This run uses the ASAP7 PDK with modified .lib files. The gates' delay, capacitance and power values were changed, so the results differ from those of the original ASAP7. The other PDK files (.lef, .gds, wire RC) are unchanged.

**src/rtl/vc_fifo.sv**
```systemverilog
// Per-VC flit buffer: NUM_VC circular queues share one write and one read port. Read data is
// fall-through (0 cycles) and flags follow registered counts. Pushes to a full VC are dropped into ovf_err.
module vc_fifo #(
    parameter int DATA_W  = 32,
    parameter int NUM_VC  = 2,
    parameter int DEPTH   = 4,
    parameter int PKT_LEN = 4,
    localparam int VC_W   = (NUM_VC > 1) ? $clog2(NUM_VC) : 1,
    localparam int CNT_W  = $clog2(DEPTH + 1),
    localparam int PTR_W  = (DEPTH > 1) ? $clog2(DEPTH) : 1
) (
    input  logic              clk,
    input  logic              rst,
    input  logic              wr_en,
    input  logic [VC_W-1:0]   wr_vc,
    input  logic [DATA_W-1:0] wr_data,
    input  logic              rd_en,
    input  logic [VC_W-1:0]   rd_vc,
    output logic [DATA_W-1:0] rd_data,
    output logic [NUM_VC-1:0] empty,
    output logic [NUM_VC-1:0] full,
    output logic [NUM_VC-1:0] ordy,
    output logic [NUM_VC-1:0] credit,
    output logic              ovf_err,
    output logic              udf_err
);

    logic [DATA_W-1:0] mem_q [NUM_VC][DEPTH];

    logic [CNT_W-1:0]  cnt_q    [NUM_VC];
    logic [CNT_W-1:0]  cnt_d    [NUM_VC];
    logic [PTR_W-1:0]  wr_ptr_q [NUM_VC];
    logic [PTR_W-1:0]  wr_ptr_d [NUM_VC];
    logic [PTR_W-1:0]  rd_ptr_q [NUM_VC];
    logic [PTR_W-1:0]  rd_ptr_d [NUM_VC];
    logic [NUM_VC-1:0] credit_q, credit_d;
    logic              ovf_q, ovf_d;
    logic              udf_q, udf_d;

    logic              wr_vc_ok, rd_vc_ok;
    logic [VC_W-1:0]   wr_idx, rd_idx;
    logic              push, pop;

    function automatic logic [PTR_W-1:0] ptr_inc(input logic [PTR_W-1:0] p);
        return (p == PTR_W'(DEPTH - 1)) ? '0 : p + PTR_W'(1);
    endfunction

    // Out-of-range VC indices are steered to VC0 only for array addressing; they never push or pop.
    assign wr_vc_ok = 32'(wr_vc) < 32'(NUM_VC);
    assign rd_vc_ok = 32'(rd_vc) < 32'(NUM_VC);
    assign wr_idx   = wr_vc_ok ? wr_vc : '0;
    assign rd_idx   = rd_vc_ok ? rd_vc : '0;

    always_comb begin
        empty = '0;
        full  = '0;
        ordy  = '0;
        for (int v = 0; v < NUM_VC; v++) begin
            empty[v] = (cnt_q[v] == '0);
            full[v]  = (cnt_q[v] == CNT_W'(DEPTH));
            ordy[v]  = ((CNT_W'(DEPTH) - cnt_q[v]) >= CNT_W'(PKT_LEN));
        end
    end

    always_comb begin
        pop   = rd_en & rd_vc_ok & ~empty[rd_idx];
        push  = wr_en & wr_vc_ok & (~full[wr_idx] | (pop & (rd_idx == wr_idx)));
        ovf_d = ovf_q | (wr_en & ~push);
        udf_d = udf_q | (rd_en & ~pop);
        credit_d = '0;
        for (int v = 0; v < NUM_VC; v++) begin
            wr_ptr_d[v] = wr_ptr_q[v];
            rd_ptr_d[v] = rd_ptr_q[v];
            cnt_d[v]    = cnt_q[v];
            if (push && (wr_idx == VC_W'(v))) begin
                wr_ptr_d[v] = ptr_inc(wr_ptr_q[v]);
                cnt_d[v]    = cnt_d[v] + CNT_W'(1);
            end
            if (pop && (rd_idx == VC_W'(v))) begin
                rd_ptr_d[v] = ptr_inc(rd_ptr_q[v]);
                cnt_d[v]    = cnt_d[v] - CNT_W'(1);
                credit_d[v] = 1'b1;
            end
        end
    end

    always_comb begin
        rd_data = '0;
        if (rd_vc_ok && !empty[rd_idx]) begin
            rd_data = mem_q[rd_idx][rd_ptr_q[rd_idx]];
        end
    end

    always_ff @(posedge clk) begin
        if (rst) begin
            for (int v = 0; v < NUM_VC; v++) begin
                cnt_q[v]    <= '0;
                wr_ptr_q[v] <= '0;
                rd_ptr_q[v] <= '0;
            end
            credit_q <= '0;
            ovf_q    <= 1'b0;
            udf_q    <= 1'b0;
        end else begin
            for (int v = 0; v < NUM_VC; v++) begin
                cnt_q[v]    <= cnt_d[v];
                wr_ptr_q[v] <= wr_ptr_d[v];
                rd_ptr_q[v] <= rd_ptr_d[v];
            end
            credit_q <= credit_d;
            ovf_q    <= ovf_d;
            udf_q    <= udf_d;
        end
    end

    // Payload storage carries no reset; stale entries are unreachable once the counts clear.
    always_ff @(posedge clk) begin
        if (push) begin
            mem_q[wr_idx][wr_ptr_q[wr_idx]] <= wr_data;
        end
    end

    assign credit  = credit_q;
    assign ovf_err = ovf_q;
    assign udf_err = udf_q;

endmodule
```
**config.mk**
```make
export PLATFORM = asap7
export DESIGN_NAME = vc_fifo
export DESIGN_NICKNAME = d
export VERILOG_FILES = /design/src/rtl/vc_fifo.sv
export SDC_FILE = /design/constraint.sdc
export NUM_CORES = 1
export LEC_CHECK = 0
export BUFFER_PORTS_ARGS = -buffer_cell BUFx4_ASAP7_75t_R
export CORE_MARGIN = 1
export CORE_UTILIZATION = 66
export CORNER = WC
export DETAILED_ROUTE_END_ITERATION = 16
export PLACE_DENSITY = 0.9
export SETUP_SLACK_MARGIN = 50.0
export SYNTH_ARGS = -nofsm -noshare
export SYNTH_HDL_FRONTEND = slang
export SYNTH_SLANG_ARGS = --single-unit
export WC_NLDM_LIB_FILES = /design/modified/asap7sc7p5t_AO_RVT_SS_nldm_211120.lib /design/modified/asap7sc7p5t_INVBUF_RVT_SS_nldm_220122.lib /design/modified/asap7sc7p5t_OA_RVT_SS_nldm_211120.lib /design/modified/asap7sc7p5t_SIMPLE_RVT_SS_nldm_211120.lib /design/modified/asap7sc7p5t_SEQ_RVT_SS_nldm_220123.lib
```
**constraint.sdc**
```tcl
# times in ps, capacitances in fF
create_clock -name clk -period 660 [get_ports clk]
set_input_delay 66 -clock clk [delete_from_list [all_inputs] [get_ports clk]]
set_output_delay 66 -clock clk [all_outputs]
set_load 0.5 [all_outputs]
```
**asap7_excerpts/config.mk**
```make
# From asap7/config.mk (excerpt)
# A value set with ?= is a default, which the design's own settings replace.
export DONT_USE_CELLS          = *x1p*_ASAP7* *xp*_ASAP7*
export DONT_USE_CELLS          += SDF* ICG*
export MIN_ROUTING_LAYER       ?= M2
export MIN_CLK_ROUTING_LAYER   ?= M4
export MAX_ROUTING_LAYER       ?= M7
```
**asap7_excerpts/tech.lef**
```lef
# From asap7/lef/asap7_tech_1x_201209.lef (excerpt)
LAYER M1
  TYPE ROUTING ;
  DIRECTION VERTICAL ;
  PITCH 0.036 ;
  WIDTH 0.018 ;
END M1
LAYER M2
  TYPE ROUTING ;
  DIRECTION HORIZONTAL ;
  WIDTH 0.018 ;
  PITCH 0.045 0.036 ;
END M2
LAYER M3
  TYPE ROUTING ;
  DIRECTION VERTICAL ;
  PITCH 0.036 ;
  WIDTH 0.018 ;
END M3
LAYER M4
  TYPE ROUTING ;
  DIRECTION HORIZONTAL ;
  PITCH 0.048 ;
  WIDTH 0.024 ;
END M4
LAYER M5
  TYPE ROUTING ;
  DIRECTION VERTICAL ;
  PITCH 0.048 ;
  WIDTH 0.024 ;
END M5
LAYER M6
  TYPE ROUTING ;
  DIRECTION HORIZONTAL ;
  PITCH 0.064 ;
  WIDTH 0.032 ;
END M6
LAYER M7
  TYPE ROUTING ;
  DIRECTION VERTICAL ;
  PITCH 0.064 ;
  WIDTH 0.032 ;
  TYPE ROUTING ;
  DIRECTION VERTICAL ;
END M7
# From asap7/lef/asap7sc7p5t_28_R_1x_220121a.lef (excerpt)
SITE asap7sc7p5t
  CLASS CORE ;
  SIZE 0.054 BY 0.270 ;
END asap7sc7p5t
```
**asap7_excerpts/setRC.tcl**
```tcl
# From asap7/setRC.tcl (excerpt)
# kohm/um and fF/um, for estimates until the routed wires are extracted.
set_layer_rc -layer M2 -resistance 4.62311E-02 -capacitance 1.84542E-01
set_layer_rc -layer M3 -resistance 3.63251E-02 -capacitance 1.53955E-01
set_layer_rc -layer M4 -resistance 2.03083E-02 -capacitance 1.89434E-01
set_layer_rc -layer M5 -resistance 1.93005E-02 -capacitance 1.71593E-01
set_layer_rc -layer M6 -resistance 1.18619E-02 -capacitance 1.76146E-01
set_layer_rc -layer M7 -resistance 1.25311E-02 -capacitance 1.47030E-01
set_wire_rc -signal -resistance 3.23151E-02 -capacitance 1.73323E-01
set_wire_rc -clock -resistance 5.13971E-02 -capacitance 1.44549E-01
```
**asap7_excerpts/modified/cells.lib**
```liberty
/* modified .lib: these are not the original PDK's values */
/* An excerpt, not the whole library; the values are the modified ones that the flow read. Cells:
   for some kinds of gate, the type with the most total area after synthesis of run 1. Some cells of
   the worst setup path after synthesis of run 1 are included. Some of that path's arcs have their
   delay table, with only the index points near the path's slews and loads. Where several tables fit
   an arc's edges, the slowest sets its delay; tables that set no delay on this path are left out.
   Further tables are examples, with their first few index points only. Units and nominal
   conditions, the same in each file, are given once. Everything else is left out. */
/* /design/modified/asap7sc7p5t_AO_RVT_SS_nldm_211120.lib (modified) */
library (asap7sc7p5t_AO_RVT_SS_nldm_211120) {
  delay_model : table_lookup;
  capacitive_load_unit (1,ff);
  leakage_power_unit : "1pW";
  time_unit : "1ps";
  voltage_unit : "1V";
  input_threshold_pct_fall : 50;
  input_threshold_pct_rise : 50;
  nom_voltage : 0.63;
  output_threshold_pct_fall : 50;
  output_threshold_pct_rise : 50;
  slew_lower_threshold_pct_fall : 10;
  slew_lower_threshold_pct_rise : 10;
  slew_upper_threshold_pct_fall : 90;
  slew_upper_threshold_pct_rise : 90;
  lu_table_template (delay_template_7x7_x1) {
    variable_1 : input_net_transition;
    variable_2 : total_output_net_capacitance;
  }
  power_lut_template (power_template_7x7_x1) {
    variable_1 : input_transition_time;
    variable_2 : total_output_net_capacitance;
  }
  cell (AO21x1_ASAP7_75t_R) {
    area : 0.08748;
    leakage_power () {
      value : 1739.17;
    }
    pin (Y) {
      direction : output;
      function : "(A1 * A2) + (B)";
      timing () {
        related_pin : "B";
        timing_sense : positive_unate;
        timing_type : combinational;
        when : "(!A1 * A2)";
        cell_fall (delay_template_7x7_x1) {
          index_1 ("10, 20");
          index_2 ("0.72, 1.44");
          values ( \
            "20.5106, 23.4222", \
            "21.9874, 24.9063" \
          );
        }
      }
      internal_power () {
        related_pin : "B";
        when : "(!A1 * !A2)";
        rise_power (power_template_7x7_x1) {
          index_1 ("5, 10, 20");
          index_2 ("0.72, 1.44");
          values ( \
            "0.104861, 0.108301", \
            "0.101823, 0.105396", \
            "0.0962384, 0.0993999" \
          );
        }
      }
    }
    pin (A1) {
      direction : input;
      capacitance : 0.612262;
      rise_capacitance : 0.612262;
      fall_capacitance : 0.603401;
    }
    pin (A2) {
      direction : input;
      capacitance : 0.62862;
      rise_capacitance : 0.628337;
      fall_capacitance : 0.62862;
    }
    pin (B) {
      direction : input;
      capacitance : 0.629678;
      rise_capacitance : 0.625156;
      fall_capacitance : 0.629678;
    }
  }
}
/* /design/modified/asap7sc7p5t_INVBUF_RVT_SS_nldm_220122.lib (modified) */
library (asap7sc7p5t_INVBUF_RVT_SS_nldm_211120) {
  lu_table_template (delay_template_7x7_x1) {
    variable_1 : input_net_transition;
    variable_2 : total_output_net_capacitance;
  }
  cell (BUFx2_ASAP7_75t_R) {
    area : 0.0729;
    leakage_power () {
      value : 4073.54;
    }
    pin (Y) {
      direction : output;
      function : "A";
      timing () {
        related_pin : "A";
        timing_sense : positive_unate;
        timing_type : combinational;
        cell_rise (delay_template_7x7_x1) {
          index_1 ("10, 20, 40");
          index_2 ("2.88, 5.76, 11.52, 23.04");
          values ( \
            "20.2404, 26.3596, 38.3683, 61.977", \
            "22.5091, 28.6975, 40.6592, 64.3398", \
            "26.8774, 33.0716, 44.9796, 68.6662" \
          );
        }
      }
    }
    pin (A) {
      direction : input;
      capacitance : 0.6078;
      rise_capacitance : 0.6078;
      fall_capacitance : 0.60765;
    }
  }
  cell (INVx1_ASAP7_75t_R) {
    area : 0.04374;
    leakage_power () {
      value : 1336.53;
    }
    pin (Y) {
      direction : output;
      function : "!A";
      timing () {
        related_pin : "A";
        timing_sense : negative_unate;
        timing_type : combinational;
        cell_rise (delay_template_7x7_x1) {
          index_1 ("5, 10");
          index_2 ("0.72, 1.44, 2.88");
          values ( \
            "5.06738, 7.45788, 12.1781", \
            "5.96981, 8.3768, 13.1025" \
          );
        }
      }
    }
    pin (A) {
      direction : input;
      capacitance : 0.665581;
      rise_capacitance : 0.665581;
      fall_capacitance : 0.664829;
    }
  }
}
/* /design/modified/asap7sc7p5t_OA_RVT_SS_nldm_211120.lib (modified) */
library (asap7sc7p5t_OA_RVT_SS_nldm_211120) {
  lu_table_template (delay_template_7x7_x1) {
    variable_1 : input_net_transition;
    variable_2 : total_output_net_capacitance;
  }
  cell (OA211x2_ASAP7_75t_R) {
    area : 0.11664;
    pin (Y) {
      direction : output;
      function : "(A1 * B * C) + (A2 * B * C)";
      timing () {
        related_pin : "B";
        timing_sense : positive_unate;
        timing_type : combinational;
        when : "(A1 * A2 * C)";
        cell_fall (delay_template_7x7_x1) {
          index_1 ("10, 20, 40");
          index_2 ("1.44, 2.88, 5.76");
          values ( \
            "40.233, 44.8397, 52.0785", \
            "42.6029, 47.2077, 54.4353", \
            "47.801, 52.4027, 59.6652" \
          );
        }
      }
    }
    pin (A1) {
      direction : input;
      capacitance : 0.538496;
      rise_capacitance : 0.535564;
      fall_capacitance : 0.538496;
    }
    pin (A2) {
      direction : input;
      capacitance : 0.57287;
      rise_capacitance : 0.57287;
      fall_capacitance : 0.572334;
    }
    pin (B) {
      direction : input;
      capacitance : 0.434281;
      rise_capacitance : 0.434281;
      fall_capacitance : 0.428323;
    }
    pin (C) {
      direction : input;
      capacitance : 0.446436;
      rise_capacitance : 0.446436;
      fall_capacitance : 0.43824;
    }
  }
  cell (OA21x2_ASAP7_75t_R) {
    area : 0.10206;
    leakage_power () {
      value : 4018.04;
    }
    pin (Y) {
      direction : output;
      function : "(A1 * B) + (A2 * B)";
    }
    pin (A1) {
      direction : input;
      capacitance : 0.610476;
      rise_capacitance : 0.604914;
      fall_capacitance : 0.610476;
    }
    pin (A2) {
      direction : input;
      capacitance : 0.64608;
      rise_capacitance : 0.64608;
      fall_capacitance : 0.645153;
    }
    pin (B) {
      direction : input;
      capacitance : 0.632614;
      rise_capacitance : 0.632614;
      fall_capacitance : 0.625401;
    }
  }
}
/* /design/modified/asap7sc7p5t_SIMPLE_RVT_SS_nldm_211120.lib (modified) */
library (asap7sc7p5t_SIMPLE_RVT_SS_nldm_211120) {
  lu_table_template (delay_template_7x7_x1) {
    variable_1 : input_net_transition;
    variable_2 : total_output_net_capacitance;
  }
  power_lut_template (power_template_7x7_x1) {
    variable_1 : input_transition_time;
    variable_2 : total_output_net_capacitance;
  }
  cell (AND2x2_ASAP7_75t_R) {
    area : 0.08748;
    pin (Y) {
      direction : output;
      function : "(A * B)";
      timing () {
        related_pin : "B";
        timing_sense : positive_unate;
        timing_type : combinational;
        cell_fall (delay_template_7x7_x1) {
          index_1 ("5, 10");
          index_2 ("1.44, 2.88");
          values ( \
            "14.8095, 17.2603", \
            "15.6694, 18.115" \
          );
        }
      }
    }
    pin (A) {
      direction : input;
      capacitance : 0.425121;
      rise_capacitance : 0.425121;
      fall_capacitance : 0.415296;
    }
    pin (B) {
      direction : input;
      capacitance : 0.465869;
      rise_capacitance : 0.465394;
      fall_capacitance : 0.465869;
    }
  }
  cell (AND4x1_ASAP7_75t_R) {
    area : 0.10206;
    leakage_power () {
      value : 2130.44;
    }
    pin (Y) {
      direction : output;
      function : "(A * B * C * D)";
      internal_power () {
        related_pin : "D";
        rise_power (power_template_7x7_x1) {
          index_1 ("5, 10, 20");
          index_2 ("0.72, 1.44");
          values ( \
            "0.0835676, 0.0858804", \
            "0.0816826, 0.0837775", \
            "0.0788529, 0.0809806" \
          );
        }
      }
    }
    pin (A) {
      direction : input;
      capacitance : 0.525408;
      rise_capacitance : 0.524783;
      fall_capacitance : 0.525408;
    }
    pin (B) {
      direction : input;
      capacitance : 0.485394;
      rise_capacitance : 0.485394;
      fall_capacitance : 0.477025;
    }
    pin (C) {
      direction : input;
      capacitance : 0.481944;
      rise_capacitance : 0.481944;
      fall_capacitance : 0.47212;
    }
    pin (D) {
      direction : input;
      capacitance : 0.500157;
      rise_capacitance : 0.500157;
      fall_capacitance : 0.489062;
    }
  }
  cell (NAND2x1_ASAP7_75t_R) {
    area : 0.08748;
    leakage_power () {
      value : 1489.05;
    }
    pin (Y) {
      direction : output;
      function : "(!A) + (!B)";
      timing () {
        related_pin : "A";
        timing_sense : negative_unate;
        timing_type : combinational;
        cell_rise (delay_template_7x7_x1) {
          index_1 ("5, 10, 20");
          index_2 ("0.72, 1.44, 2.88");
          values ( \
            "12.3789, 16.3041, 23.989", \
            "13.7386, 17.6975, 25.4143", \
            "16.6642, 20.5991, 28.3162" \
          );
        }
      }
    }
    pin (A) {
      direction : input;
      capacitance : 0.961895;
      rise_capacitance : 0.961895;
      fall_capacitance : 0.928117;
    }
    pin (B) {
      direction : input;
      capacitance : 0.961422;
      rise_capacitance : 0.961326;
      fall_capacitance : 0.961422;
    }
  }
  cell (NOR2x1_ASAP7_75t_R) {
    area : 0.08748;
    leakage_power () {
      value : 1839.44;
    }
    pin (Y) {
      direction : output;
      function : "(!A * !B)";
      timing () {
        related_pin : "A";
        timing_sense : negative_unate;
        timing_type : combinational;
        cell_fall (delay_template_7x7_x1) {
          index_1 ("40, 80");
          index_2 ("0.72, 1.44");
          values ( \
            "17.0343, 20.4083", \
            "23.4593, 27.9941" \
          );
        }
      }
    }
    pin (A) {
      direction : input;
      capacitance : 1.00602;
      rise_capacitance : 0.977008;
      fall_capacitance : 1.00602;
    }
    pin (B) {
      direction : input;
      capacitance : 1.02255;
      rise_capacitance : 1.02255;
      fall_capacitance : 1.02071;
    }
  }
  cell (OR3x1_ASAP7_75t_R) {
    area : 0.08748;
    pin (Y) {
      direction : output;
      function : "(A) + (B) + (C)";
      timing () {
        related_pin : "C";
        timing_sense : positive_unate;
        timing_type : combinational;
        cell_fall (delay_template_7x7_x1) {
          index_1 ("5, 10");
          index_2 ("0.72, 1.44");
          values ( \
            "34.9382, 39.4128", \
            "35.8694, 40.3483" \
          );
        }
      }
    }
    pin (A) {
      direction : input;
      capacitance : 0.52172;
      rise_capacitance : 0.52172;
      fall_capacitance : 0.521017;
    }
    pin (B) {
      direction : input;
      capacitance : 0.485358;
      rise_capacitance : 0.479094;
      fall_capacitance : 0.485358;
    }
    pin (C) {
      direction : input;
      capacitance : 0.485853;
      rise_capacitance : 0.477365;
      fall_capacitance : 0.485853;
    }
  }
  cell (OR4x1_ASAP7_75t_R) {
    area : 0.10206;
    leakage_power () {
      value : 1415.14;
    }
    pin (Y) {
      direction : output;
      function : "(A) + (B) + (C) + (D)";
    }
    pin (A) {
      direction : input;
      capacitance : 0.526289;
      rise_capacitance : 0.526289;
      fall_capacitance : 0.523612;
    }
    pin (B) {
      direction : input;
      capacitance : 0.484386;
      rise_capacitance : 0.478307;
      fall_capacitance : 0.484386;
    }
    pin (C) {
      direction : input;
      capacitance : 0.48056;
      rise_capacitance : 0.47305;
      fall_capacitance : 0.48056;
    }
    pin (D) {
      direction : input;
      capacitance : 0.498699;
      rise_capacitance : 0.489526;
      fall_capacitance : 0.498699;
    }
  }
  cell (XNOR2x2_ASAP7_75t_R) {
    area : 0.16038;
    leakage_power () {
      value : 5116.74;
    }
    pin (Y) {
      direction : output;
      function : "(A * B) + (!A * !B)";
      timing () {
        related_pin : "A";
        timing_sense : positive_unate;
        timing_type : combinational;
        when : "B";
        cell_rise (delay_template_7x7_x1) {
          index_1 ("5, 10, 20");
          index_2 ("1.44, 2.88, 5.76");
          values ( \
            "25.7807, 30.5386, 38.7593", \
            "26.8506, 31.6102, 39.8317", \
            "28.9594, 33.7102, 41.9342" \
          );
        }
      }
    }
    pin (A) {
      direction : input;
      capacitance : 0.911213;
      rise_capacitance : 0.910391;
      fall_capacitance : 0.911213;
    }
    pin (B) {
      direction : input;
      capacitance : 0.867379;
      rise_capacitance : 0.867379;
      fall_capacitance : 0.781384;
    }
  }
}
/* /design/modified/asap7sc7p5t_SEQ_RVT_SS_nldm_220123.lib (modified) */
library (asap7sc7p5t_SEQ_RVT_SS_nldm_220123) {
  lu_table_template (delay_template_7x7) {
    variable_1 : input_net_transition;
    variable_2 : total_output_net_capacitance;
  }
  power_lut_template (passive_power_template_7x1) {
    variable_1 : input_transition_time;
  }
  cell (DFFHQNx1_ASAP7_75t_R) {
    area : 0.2916;
    leakage_power () {
      value : 5194.6;
    }
    pin (QN) {
      direction : output;
      function : "IQN";
      timing () {
        related_pin : "CLK";
        timing_sense : non_unate;
        timing_type : rising_edge;
        cell_rise (delay_template_7x7) {
          index_1 ("5, 10");
          index_2 ("0.72, 1.44, 2.88");
          values ( \
            "61.3152, 68.1159, 79.2517", \
            "62.9234, 69.7195, 80.8605" \
          );
        }
      }
    }
    pin (CLK) {
      direction : input;
      capacitance : 0.535966;
      rise_capacitance : 0.53588;
      fall_capacitance : 0.535966;
      internal_power () {
        when : "(!D * !QN)";
        fall_power (passive_power_template_7x1) {
          index_1 ("5, 10, 20");
          values ( \
            "0.618284, 0.615403, 0.60979" \
          );
        }
      }
    }
    pin (D) {
      direction : input;
      capacitance : 0.629671;
      rise_capacitance : 0.629671;
      fall_capacitance : 0.622388;
    }
    ff (IQN,IQNN) {
      clocked_on : "CLK";
      next_state : "!D";
    }
  }
}
```
Results with the modified .lib:
==> Word-level counts from Yosys, hierarchy flattened <==
Memories as Yosys holds them, arrays and structs flattened.
Cells that the tools add are included.
Widths: inputs -> output; s select.
{ "word_totals": {"romBits": 0, "latch_bits": 0, "ram_bits": 270, "n_memories": 4, "elab_cells": 95, "ff_bits": 4, "output_inout_bits": 42} }
{ "classes": {"eq_ne": 7, "muxes": 35, "n_reduce_logical": 7, "n_div": 0, "n_mul": 0, "n_lt_le_gt_ge": 7, "shifts": 0, "bitwise": 22, "n_addsub": 10} }
{ "mem_list": {"columns": ["name", "depth", "word_bits", "rd", "rd_ports_with_merged_regs", "write_ports", "line", "source"], "rows": [
  ["mem_q", 2, 128, 1, 0, 1, "28", "logic [DATA_W-1:0] mem_q [NUM_VC][DEPTH];"],
  ["cnt_q", 2, 3, 2, 0, 2, "30", "logic [CNT_W-1:0] cnt_q [NUM_VC];"],
  ["rd_ptr_q", 2, 2, 3, 0, 2, "34", "logic [PTR_W-1:0] rd_ptr_q [NUM_VC];"],
  ["wr_ptr_q", 2, 2, 3, 0, 2, "32", "logic [PTR_W-1:0] wr_ptr_q [NUM_VC];"]
]} }
{ "op_table": {"columns": ["op", "count"], "rows": [
  ["$mux 128", 1],
  ["$mux 32", 4],
  ["$bmux 32 s2", 1],
  ["$demux 32 s2", 1],
  ["$mux 2", 12],
  ["$mux 3", 6],
  ["$ge 3x3->1 const B", 4],
  ["$mux 1", 10],
  ["$or 1x1->1", 9],
  ["$add 2x1->2 const B", 4],
  ["$eq 2x2->1 const B", 4],
  ["$add 3x1->3 const B", 2],
  ["$eq 3x3->1 const B", 2],
  ["$logic_not 3->1", 2],
  ["$not 1->1", 6],
  ["$not 2->3", 2],
  ["$sub 3x1->3 const B", 2],
  ["$sub 3x3->3 const A", 2],
  ["$and 1x1->1", 5],
  ["$logic_and 1x1->1", 5],
  ["$lt 1x2->1 const B", 2],
  ["$lt 3x1->1 const B", 1],
  ["$eq 1x1->1", 1]
]} }

==> Depth between registers and ports, before layout <==
Gate-level depths: netlist of run 1.
An unclocked memory read counts as a cell.
{ "depth": {"ltp_word": 14, "depth_mapped": 9} }

==> Worst setup path before layout of run 1 <==
OpenSTA, ideal clock, no wires.
{ "synth_timing": {"kind": "register to output", "startpoint": "mem rd_ptr_q[1][0] (netlist bit)", "endpoint": "out rd_data[14]", "t_required_ps": 594.0, "slack_ps": 324.9, "arrival_time_ps": 269.1, "path_stages_with_launch": 8, "path_buffers": 2, "cell_sequence": "DFFHQNx1 -> BUFx2 -> BUFx2 -> NOR2x1 -> AO21x1 -> AND2x2 -> OR3x1 -> OA211x2"} }
{ "synth_lines": {"columns": ["element", "line", "source"], "rows": [
  ["start: declaration", "34", null],
  ["end: declaration", "19", "output logic [DATA_W-1:0] rd_data,"]
]} }

==> Cells and area after synthesis of run 1, for the excerpt's cell types <==
{ "synth_cell_usage": {"columns": ["lib_cell", "count", "area_um2"], "rows": [
  ["DFFHQNx1", 274, 79.898],
  ["AO21x1", 361, 31.580],
  ["AND4x1", 193, 19.698],
  ["INVx1", 276, 12.072],
  ["NOR2x1", 132, 11.547],
  ["BUFx2", 155, 11.300],
  ["AND2x2", 114, 9.973],
  ["OR4x1", 66, 6.736],
  ["OA21x2", 65, 6.634],
  ["OA211x2", 33, 3.849],
  ["OR3x1", 39, 3.412],
  ["XNOR2x2", 9, 1.443],
  ["NAND2x1", 5, 0.437],
  ["types not in the excerpt (18)", 55, 6.634],
  ["total", 1777, 205.214]
]} }

==> Worst setup path after synthesis of run 1, arc by arc <==
OpenSTA, ideal clock, no wires.
{ "synth_launch": {"kind": "register to output", "launch_clock_arrival_ps": 0.0} }
{ "synth_path_arcs": {"columns": ["lib_cell", "arc", "edge_in_out", "input_transition_ps", "load_cap_fF", "arc_delay_ps"], "rows": [
  ["DFFHQNx1", "CLK -> QN", "rise -> rise", 0.0, 1.82, 69.5],
  ["BUFx2", "A -> Y", "rise -> rise", 39.5, 7.19, 35.9],
  ["BUFx2", "A -> Y", "rise -> rise", 36.1, 9.77, 40.5],
  ["NOR2x1", "A -> Y", "rise -> fall", 47.6, 0.63, 17.8],
  ["AO21x1", "B -> Y", "fall -> fall", 16.5, 0.47, 20.4],
  ["AND2x2", "B -> Y", "fall -> fall", 8.2, 0.49, 13.7],
  ["OR3x1", "C -> Y", "fall -> fall", 5.7, 0.43, 33.3],
  ["OA211x2", "B -> Y", "fall -> fall", 13.0, 0.50, 37.9]
]} }
{ "synth_path_end": {"arrival_time_ps": 269.1, "t_required_ps": 594.0, "slack_ps": 324.9} }

Results with the modified .lib:
==> results of run 1 <==
## stage by stage
| stage | hold slack, ps | instances | instance area (sq um) | setup slack [ps] |
|---|---|---|---|---|
| floorplan | 57.67 | 1777 | 205.2 | 324.9 |
| global placement | 71.13 | 1847 | 207.0 | 204.3 |
| detailed placement | 71.25 | 1849 | 207.3 | 199.2 |
| CTS | 1.041 | 1908 | 216.4 | 115.4 |
| global route | 1.237 | 1928 | 217.9 | 92.89 |
| finish | 4.761 | 1928 | 217.9 | 99.61 |
## sequential cells by signal, summed over array words and instances (netlist names)
name,cells
udf_err,1
mem_q,256
rd_ptr_q,4
wr_ptr_q,4
cnt_q,6
credit,2
ovf_err,1
## cells by family (layout without fill, tap and decap cells)
| logic type | count (synthesis) | in the layout |
|---|---|---|
| simple gates | 572 | 572 |
| compound gates | 478 | 478 |
| buf+inv | 443 | 464 |
| flops | 274 | 274 |
| xor+xnor | 10 | 10 |
## Yosys cell counts (all sizes together)
| master | instances |
|---|---|
| AND2 | 115 |
| AND3 | 11 |
| AND4 | 193 |
| AO21 | 362 |
| AO22 | 2 |
| AO32 | 3 |
| AOI21 | 3 |
| AOI211 | 1 |
| AOI221 | 4 |
| BUF | 167 |
| DFFHQN | 274 |
| INV | 276 |
| NAND2 | 5 |
| NOR2 | 132 |
| NOR3 | 3 |
| OA21 | 65 |
| OA211 | 33 |
| OA221 | 1 |
| OAI21 | 3 |
| OAI22 | 1 |
| OR2 | 6 |
| OR3 | 39 |
| OR4 | 67 |
| OR5 | 1 |
| XNOR2 | 9 |
| XOR2 | 1 |
## what timing repair did
item,4_1_cts,5_1_grt
hold endpoints to repair,2,68
setup endpoints to repair,0,0
hold buffers,2,20
## report_power, final
part | leakage, nW | internal, mW | switching, mW | total [mW]
sequential | 1350 | 0.846 | 0.0778 | 0.925
clock | 351 | 0.186 | 0.161 | 0.348
combinational | 2590 | 0.280 | 0.212 | 0.494
total | 4290 | 1.31 | 0.451 | 1.77
## worst reg2reg max path: stages, from the launching register on
cell and delay [ps]:
DFFHQNx1 116, AND2x4 26, AO32x1 49, OA21x2 71, BUFx2 68, OR3x1 36, BUFx2 50, AO21x1 31
## worst max-delay path by stage
stage                             end  cells after the start                        start
2_1_floorplan             rd_data[14]                      7  rd_ptr_q[1][0]$_SDFFE_PP0P_
3_3_place_gp   mem_q[0][57]$_DFFE_PP_                      7                        rd_vc
3_5_place_dp   mem_q[1][56]$_DFFE_PP_                      8                        rd_vc
4_1_cts                   rd_data[13]                      7  rd_ptr_q[0][0]$_SDFFE_PP0P_
5_1_grt                   rd_data[13]                      7  rd_ptr_q[0][0]$_SDFFE_PP0P_
6_report                  rd_data[13]                      7  rd_ptr_q[0][0]$_SDFFE_PP0P_
## layer usage
metal / GRT usage [%] / wire [um] / vias to the layer above
M3: 29.86 / 2288 / 1388
M2: 31.85 / 1452 / 8171
M1: - / - / 6011
M4: 2.161 / 660 / 143
M5: 2.798 / 127 / 0
M7: 0 / 0 / -
M6: 0 / 0 / 0
## cell type report
cell class	instances	area, sq um	area share, %
Timing Repair Buffer	131	12.48	5.728
Multi-Input combinational cell	1060	100.6	46.18
Clock buffer	55	8.573	3.935
Clock inverter	2	0.3937	0.1807
Tap cell	130	3.791	1.740
Inverter	276	12.07	5.541
Sequential cell	274	79.96	36.70
==> out/qor.yml, run 1 <==
status: "finished, final reports clean"
vias_per_cell: 8.150
place_congestion: 0.5527
synth-adder-area-share_pct: 0
ant_nets: 0
finClkSkew_ps: 12.85
yosysTopAreaCell: "DFFHQNx1"
p_per_area_mw_per_mm2: 8109
routedWlPerCell_um: 2.348
grt_pass1_wl_mm: 7.100
dr_total_vias: 15710
setup_tns_ps: 0
worstSetupPathType: "reg2out"
rr_worst_depth: 7
cts_root_buf: "BUFx4"
worstMarginPinSlew_ps: 266.1
synth_seq_cells: 274
holdPathEnd: "mem_q[1][48]$_DFFE_PP_"
drc: 0
fillers: 1525
cp_top_family: "flip-flops"
drtIter0Drc: 484
crit_slowest_cell: "DFFHQNx3"
final_cell_mix: "AO21x1, INVx1, DFFHQNx1"
firstDrtPassIters: 4
cp.required_ps: 594
hp-start: "wr_data[16]"
min_period_ps: 560.4
critPathMaxFanout: 60
port_buffers: 79
row_count: 65
cts_buffer_depth: 3
core_sq_um: 309.0
clkTransAtPathRegs_ps: 18
synthSimpleGateAreaFrac_pct: 26.39
synthTopCellsByArea: "DFFHQNx1, AO21x1, AND4x1"
grt_setup_unrepaired: "no"
synth_xor_area_share_pct: 0.7815
timing.critical_path.buf_inv: 2
regToRegStartpoint: "cnt_q[0][3]$_SDFF_PP0_"
leakage_nw: 4291
final_nets: 1812
end_kind: "output port"
htreeDepth: 1
drt_wl_total_mm: 4.527
synth_compound_area_share_pct: 21.85
synth_area_per_cell_sq_um: 0.1155
power_mw: 1.767
r2r_slack_ps: 186
ys_types: 31
synth_top_area_share_pct: 38.93
path_cells: "BUFx6f, NOR2x1, AO21x1, AND2x2, OR3x1, OA211x2, BUFx4"
maxSlewViolCount: 0
synth_comb_area_leader: "simple AND/OR/NAND/NOR gates"
start_util_pct: 66.42
ctsResizeCount: 0
cts_setup_buffers: 0
slowest_delay_ps: 140
antenna_cells: 0
cts_buffers: 31
hold_class: "in2reg"
die_area_sq_um: 385.5
overflow: 0
chipWidth_um: 19.63
cts_sinks: 274
ir_worst_vdd_mv: 2.616
cp.arrival_ps: 494
cts_tree: "done"
mostFrequentLayoutCell: "AO21x1"
die_h_um: 19.63
syn_nets: 1815
setup_viol: 0
dp_hpwl_mm: 2.593
yosysSeqAreaShare_pct: 38.93
io_pins: 80
fmax_ghz: 1.784
hold_viol_final: 0
fin_crit_sh_pct: 84.91
drive_gt1_share_pct: 23.53
grt_start_max_net_pins: 96
grtUsageTotal_pct: 13.81
flow.area_growth_from_synthesis_pct: 6.174
final_util_pct: 70.52
maxSlewHeadroom_pct: 16.85
hold_path_depth: 3
syn_area_sq_um: 205.2
yosysWarnings: 1
worstSetupStartpointType: "flip-flop"
clkLatencyLatePin_ps: 101
drv_cap: 0
grt_pass1_vias: 14550
r2r_end: "mem_q[1][52]$_DFFE_PP_"
synthCells: 1777
No activity file was read; power rests on OpenSTA's default activity.
==> run 2, diff against run 1 <==
--- a/config.mk
+++ b/config.mk
@@ -7,10 +7,10 @@
 export LEC_CHECK = 0
 export BUFFER_PORTS_ARGS = -buffer_cell BUFx4_ASAP7_75t_R
 export CORE_MARGIN = 1
-export CORE_UTILIZATION = 66
+export CORE_UTILIZATION = 56
 export CORNER = WC
 export DETAILED_ROUTE_END_ITERATION = 16
-export PLACE_DENSITY = 0.9
+export PLACE_DENSITY = 0.82
 export SETUP_SLACK_MARGIN = 50.0
 export SYNTH_ARGS = -nofsm -noshare
 export SYNTH_HDL_FRONTEND = slang
==> constraint.sdc (replaced) <==
# times in ps, capacitances in fF
create_clock -name clk -period 450 [get_ports clk]
set_input_delay 45 -clock clk [delete_from_list [all_inputs] [get_ports clk]]
set_output_delay 45 -clock clk [all_outputs]
set_load 0.5 [all_outputs]
Results with the modified .lib:
==> run 2 against run 1 <==
  * Final cell count is 5.4% higher
  * Combinational power is 58% higher
  * First-iteration DRC count fell by 12%
  * Cell area increased by 4.9%
  * Via count increased by 6.6%
  * Global-route usage is 0.52 points lower
  * Non-clock buffer count grew 98
  * Sequential power increased by 46%
  * Largest power group unchanged
  * Highest routed layer unchanged
==> out/qor.yml, run 2 (synthesis gave the netlist of run 1 again) <==
port_buffers: 79
cts_tree: "done"
start_util_pct: 56.80
grtUsageTotal_pct: 13.29
p_per_area_mw_per_mm2: 11300
die_h_um: 21.14
die_area_sq_um: 447.0
dpl.cell_count: 1873
drive_gt1_share_pct: 27.91
clkTransAtPathRegs_ps: 16
overflow: 0
final_util_pct: 63.24
hold_viol_final: 0
fmax_ghz: 2.251
firstDrtPassIters: 4
grt_setup_unrepaired: "yes"
setup_viol: 0
dr_wl_m3_mm: 2.523
end_kind: "output port"
power_mw: 2.581
maxSlewHeadroom_pct: 35.46
grt_start_max_net_pins: 112
final_cells: 2032
fillers: 1753
drv_cap: 0
drc: 0
vias_per_cell: 8.245
min_period_ps: 444.3
io_pins: 80
cts_sinks: 274
ir_worst_vdd_mv: 4.215
final_cell_mix: "AO21x1, INVx1, DFFHQNx1"
cp.arrival_ps: 399
drt-m2-wl_mm: 1.667
cts_buffer_depth: 3
switching_share_pct: 26.06
status: "finished, final reports clean"
hold_class: "in2reg"
combPwrFrac_pct: 30.3
grt_pass1_vias: 14700
grt_pass1_wl_mm: 7.817
fin_crit_sh_pct: 98.73
maxSlewViolCount: 0
clkLatencyLatePin_ps: 97
leakage_nw: 4802
pwr-share-seq_pct: 52.4
largest_register_ffs: 256
row_count: 70
htreeDepth: 1
worstSetupPathType: "reg2out"
cts_root_buf: "BUFx4"
dp_hpwl_mm: 2.683
finClkSkew_ps: 10.14
intPower_mw: 1.904
cp.required_ps: 405
whs_ps: 4.747
drtIter0Drc: 428
flow.area_growth_from_synthesis_pct: 11.34
routedWlPerCell_um: 2.525
final_area_sq_um: 228.5
mostFrequentLayoutCell: "AO21x1"
worstSetupStartpointType: "flip-flop"
final_nets: 1910
chipWidth_um: 21.14
ant_nets: 0
wl_m4_um: 835
clock_power_share_pct: 17.3
worstMarginPinSlew_ps: 206.5
drt_wl_total_mm: 5.130
place_congestion: 0.5594
critPathMaxFanout: 25
cts_buffers: 31
placed_area_sq_um: 209.0
r2r_slack_ps: 58
dr_total_vias: 16750
antenna_cells: 0
switching_power_mw: 0.6726
core_sq_um: 361.3
==> run 2: cell types whose count changed in the layout (fill, tap and decap cells not counted), sizes merged <==
cell	change
BUF	+94
CKINVDC	-1
INV	+1
==> run 2: power by group through the flow <==
stage	registers [mW]	clock network, mW	logic [mW]
floorplan	1.36	0	0.633
global placement	1.37	0	0.714
detailed placement	1.37	0	0.720
CTS	1.35	0.443	0.763
global route	1.36	0.464	0.812
finish	1.35	0.446	0.782
==> run 2: path summary, 6_finish.rpt <==
| path | from | endpoint | depth (start not counted) |
|---|---|---|---|
| min reg2reg | mem_q[1][46]$_DFFE_PP_ | mem_q[1][46]$_DFFE_PP_ | 2 |
| max | rd_ptr_q[0][0]$_SDFFE_PP0P_ | rd_data[14] | 7 |
| min | wr_data[13] | mem_q[1][45]$_DFFE_PP_ | 4 |
| max reg2reg | cnt_q[0][4]$_SDFF_PP0_ | mem_q[0][117]$_DFFE_PP_ | 7 |
==> run 2: critical path, stage by stage, from the launching register on <==
cell and delay [ps]:
DFFHQNx3 100, BUFx12f 27, BUFx16f 22, AO21x1 26
AND2x2 14, OR3x1 34, OA211x2 39, BUFx4 25
==> run 2: per-layer routing <==
layer  part of all wire [%]  vias up  track usage, %
M1                        -     6203               -
M2                       32     8833           32.01
M3                       49     1578           27.68
M4                       16      140           2.754
M5                      2.0        0           1.890
M6                        0        0               0
M7                        0        -               0
==> run 2: area by class of cell <==
cell class	count	area [sq um]	area share [%]
Inverter	276	12.07	5.284
Multi-Input combinational cell	1060	101.3	44.32
Clock buffer	51	7.144	3.127
Clock inverter	2	0.1458	0.06381
Timing Repair Buffer	229	23.82	10.43
Tap cell	140	4.082	1.787
Sequential cell	274	79.96	34.99
==> run 2: what timing repair did <==
action	in CTS	in global routing
hold buffers	69	15
setup endpoints to repair	32	34
setup buffers	6	3
pin swaps	4	3
gates resized for setup	37	45
endpoints found under the hold margin	208	63
cloned	13	0
==> run 2: metrics by stage <==
stage               TNS, ps  setup slack [ps]
floorplan                 0             130.9
global placement          0             77.15
detailed placement        0             72.27
CTS                       0             10.48
global route         -12.83            -3.681
finish                    0             5.735
==> run 3, diff against run 2 <==
--- a/config.mk
+++ b/config.mk
@@ -6,11 +6,13 @@
 export NUM_CORES = 1
 export LEC_CHECK = 0
 export BUFFER_PORTS_ARGS = -buffer_cell BUFx4_ASAP7_75t_R
+export CORE_ASPECT_RATIO = 1.4
 export CORE_MARGIN = 1
 export CORE_UTILIZATION = 56
 export CORNER = WC
 export DETAILED_ROUTE_END_ITERATION = 16
 export PLACE_DENSITY = 0.82
+export RECOVER_POWER = 50
 export SETUP_SLACK_MARGIN = 50.0
 export SYNTH_ARGS = -nofsm -noshare
 export SYNTH_HDL_FRONTEND = slang
Results with the modified .lib:
==> run 3 against run 2 <==
  * Sequential share of layout area is 1.5 points higher
  * Utilization decreased by 2.7 points
  * Combinational power fell by 3.3%
  * Register-to-register slack got worse by 50 ps
  * Global-route usage down 0.31 points
  * Setup slack improved by 2.6 ps
  * Non-clock buffer count decreased by 88
  * Clock power decreased by 10%
  * Power decreased by 2.9%
  * Final cell count decreased by 4.4%
  * Critical path type is now reg2reg
==> out/qor.yml, run 3 (synthesis gave the netlist of run 1 again) <==
vias_per_cell: 8.159
final_util_pct: 60.52
largest_register_ffs: 256
power_mw: 2.506
io_pins: 80
m4_usage_pct: 2.151
setup_tns_ps: 0
cp.arrival_ps: 497
grt_pass1_wl_mm: 7.567
die_area_sq_um: 448.1
crit_slowest_cell: "BUFx3"
worstSetupStartpointType: "flip-flop"
p_per_area_mw_per_mm2: 11440
port_buffers: 79
cts_tree: "done"
worstMarginPinSlew_ps: 316.6
clock_power_share_pct: 16.0
hold_path_depth: 3
cts_root_buf: "BUFx8"
drive_gt1_share_pct: 22.64
combPwrFrac_pct: 30.2
critPathMaxFanout: 107
htreeDepth: 1
leakage_nw: 4440
maxSlewHeadroom_pct: 1.070
finClkSkew_ps: 8.777
mostFrequentLayoutCell: "AO21x1"
final_cell_mix: "AO21x1, INVx1, DFFHQNx1"
row_count: 83
grt_setup_unrepaired: "yes"
fmax_ghz: 2.264
place_congestion: 0.5659
setup_viol: 0
top_usage_layer: "M2"
cts_buffer_depth: 3
cts_sinks: 274
placed_area_sq_um: 209.4
firstDrtPassIters: 4
flow.area_growth_from_synthesis_pct: 6.707
cp_num_cells: 7
hold_class: "in2reg"
clkTransAtPathRegs_ps: 20
min_period_ps: 441.7
grtUsageTotal_pct: 12.97
status: "finished, final reports clean"
overflow: 0
switching_share_pct: 26.35
use_m2_pct: 29.69
dr_total_vias: 15850
end_kind: "flip-flop"
dp_hpwl_mm: 2.721
ir_worst_vdd_mv: 6.675
rr_worst_depth: 7
antenna_cells: 0
timing.critical_path.buf_inv: 2
maxSlewViolCount: 0
fillers: 1919
path_cells: "BUFx2, AND4x1, AO21x1, OAI21x1, BUFx3, AND4x1, AO21x1"
grt_pass1_vias: 14510
cp.required_ps: 506
drtIter0Drc: 481
fin_crit_sh_pct: 98.15
cp_top_family: "buffers and inverters"
pwr-share-seq_pct: 53.8
drt_wl_total_mm: 4.969
routedWlPerCell_um: 2.559
slowest_delay_ps: 88
hold_viol_final: 0
drc: 0
drv_cap: 0
final_area_sq_um: 219.0
cts_buffers: 15
grt_util_m3_pct: 28.47
chipWidth_um: 18.18
start_util_pct: 56.72
core_sq_um: 361.8
worstSetupPathType: "reg2reg"
ant_nets: 0
clkLatencyLatePin_ps: 77
grt_start_max_net_pins: 108
die_h_um: 24.65
final_nets: 1806
intPower_mw: 1.841
switching_power_mw: 0.6604
[run 3: worst min-delay path, cell delays in order]
cell and delay [ps]:
BUFx4 25, AND4x1 12, AO21x1 16
[run 3: what timing repair did]
item | CTS | global route
hold buffers | 2 | 0
endpoints found under the setup margin | 32 | 32
cloned | 9 | 2
endpoints found under the hold margin | 2 | 0
gates resized for setup | 35 | 3
setup buffers | 4 | 1
pin swaps | 4 | 3
[run 3: final timing paths]
path / startpoint / endpoint / slack, ps
worst max register to register: cnt_q[0][3]$_SDFF_PP0_ / mem_q[0][57]$_DFFE_PP_ / 8
worst min-delay path: wr_data[8] / mem_q[1][40]$_DFFE_PP_ / 2
worst max-delay path: cnt_q[0][3]$_SDFF_PP0_ / mem_q[0][57]$_DFFE_PP_ / 8
worst min register to register: mem_q[0][109]$_DFFE_PP_ / mem_q[0][109]$_DFFE_PP_ / 71
[run 3: through the flow]
step / worst slack [ps] / std cells / hold slack (ps)
2_1_floorplan: 130.9 / 1777 / 36.67
3_3_place_gp: 53.50 / 1898 / 64.52
3_5_place_dp: 59.32 / 1899 / 64.15
4_1_cts: 31.86 / 1939 / 2.101
5_1_grt: 13.15 / 1942 / 0.01065
6_report: 8.314 / 1942 / 2.230
[run 3: layout make-up]
cell class / count / area [sq um] / share of cell area [%]
sequential: 274 / 79.96 / 36.51
multi-input combinational: 1060 / 100.7 / 46.00
clock inverter: 6 / 0.5395 / 0.2464
timing repair buffer: 141 / 16.05 / 7.331
tap: 166 / 4.841 / 2.211
clock buffer: 19 / 4.797 / 2.191
inverter: 276 / 12.07 / 5.513
[run 3: metal layers]
metal	wire, um	up-vias	part of all wire (%)
M1	-	5983	-
M2	1591	8525	32
M3	2620	1229	53
M4	643	106	13
M5	113	2	2.3
M6	0	0	0
M7	0	-	0
[run 3: power groups by stage]
stage / combinational [mW] / clock (mW) / sequential, mW
after floorplan: 0.633 / 0 / 1.36
after global placement: 0.713 / 0 / 1.37
after detailed placement: 0.719 / 0 / 1.37
after CTS: 0.749 / 0.400 / 1.35
after global routing: 0.787 / 0.415 / 1.36
final: 0.756 / 0.401 / 1.35
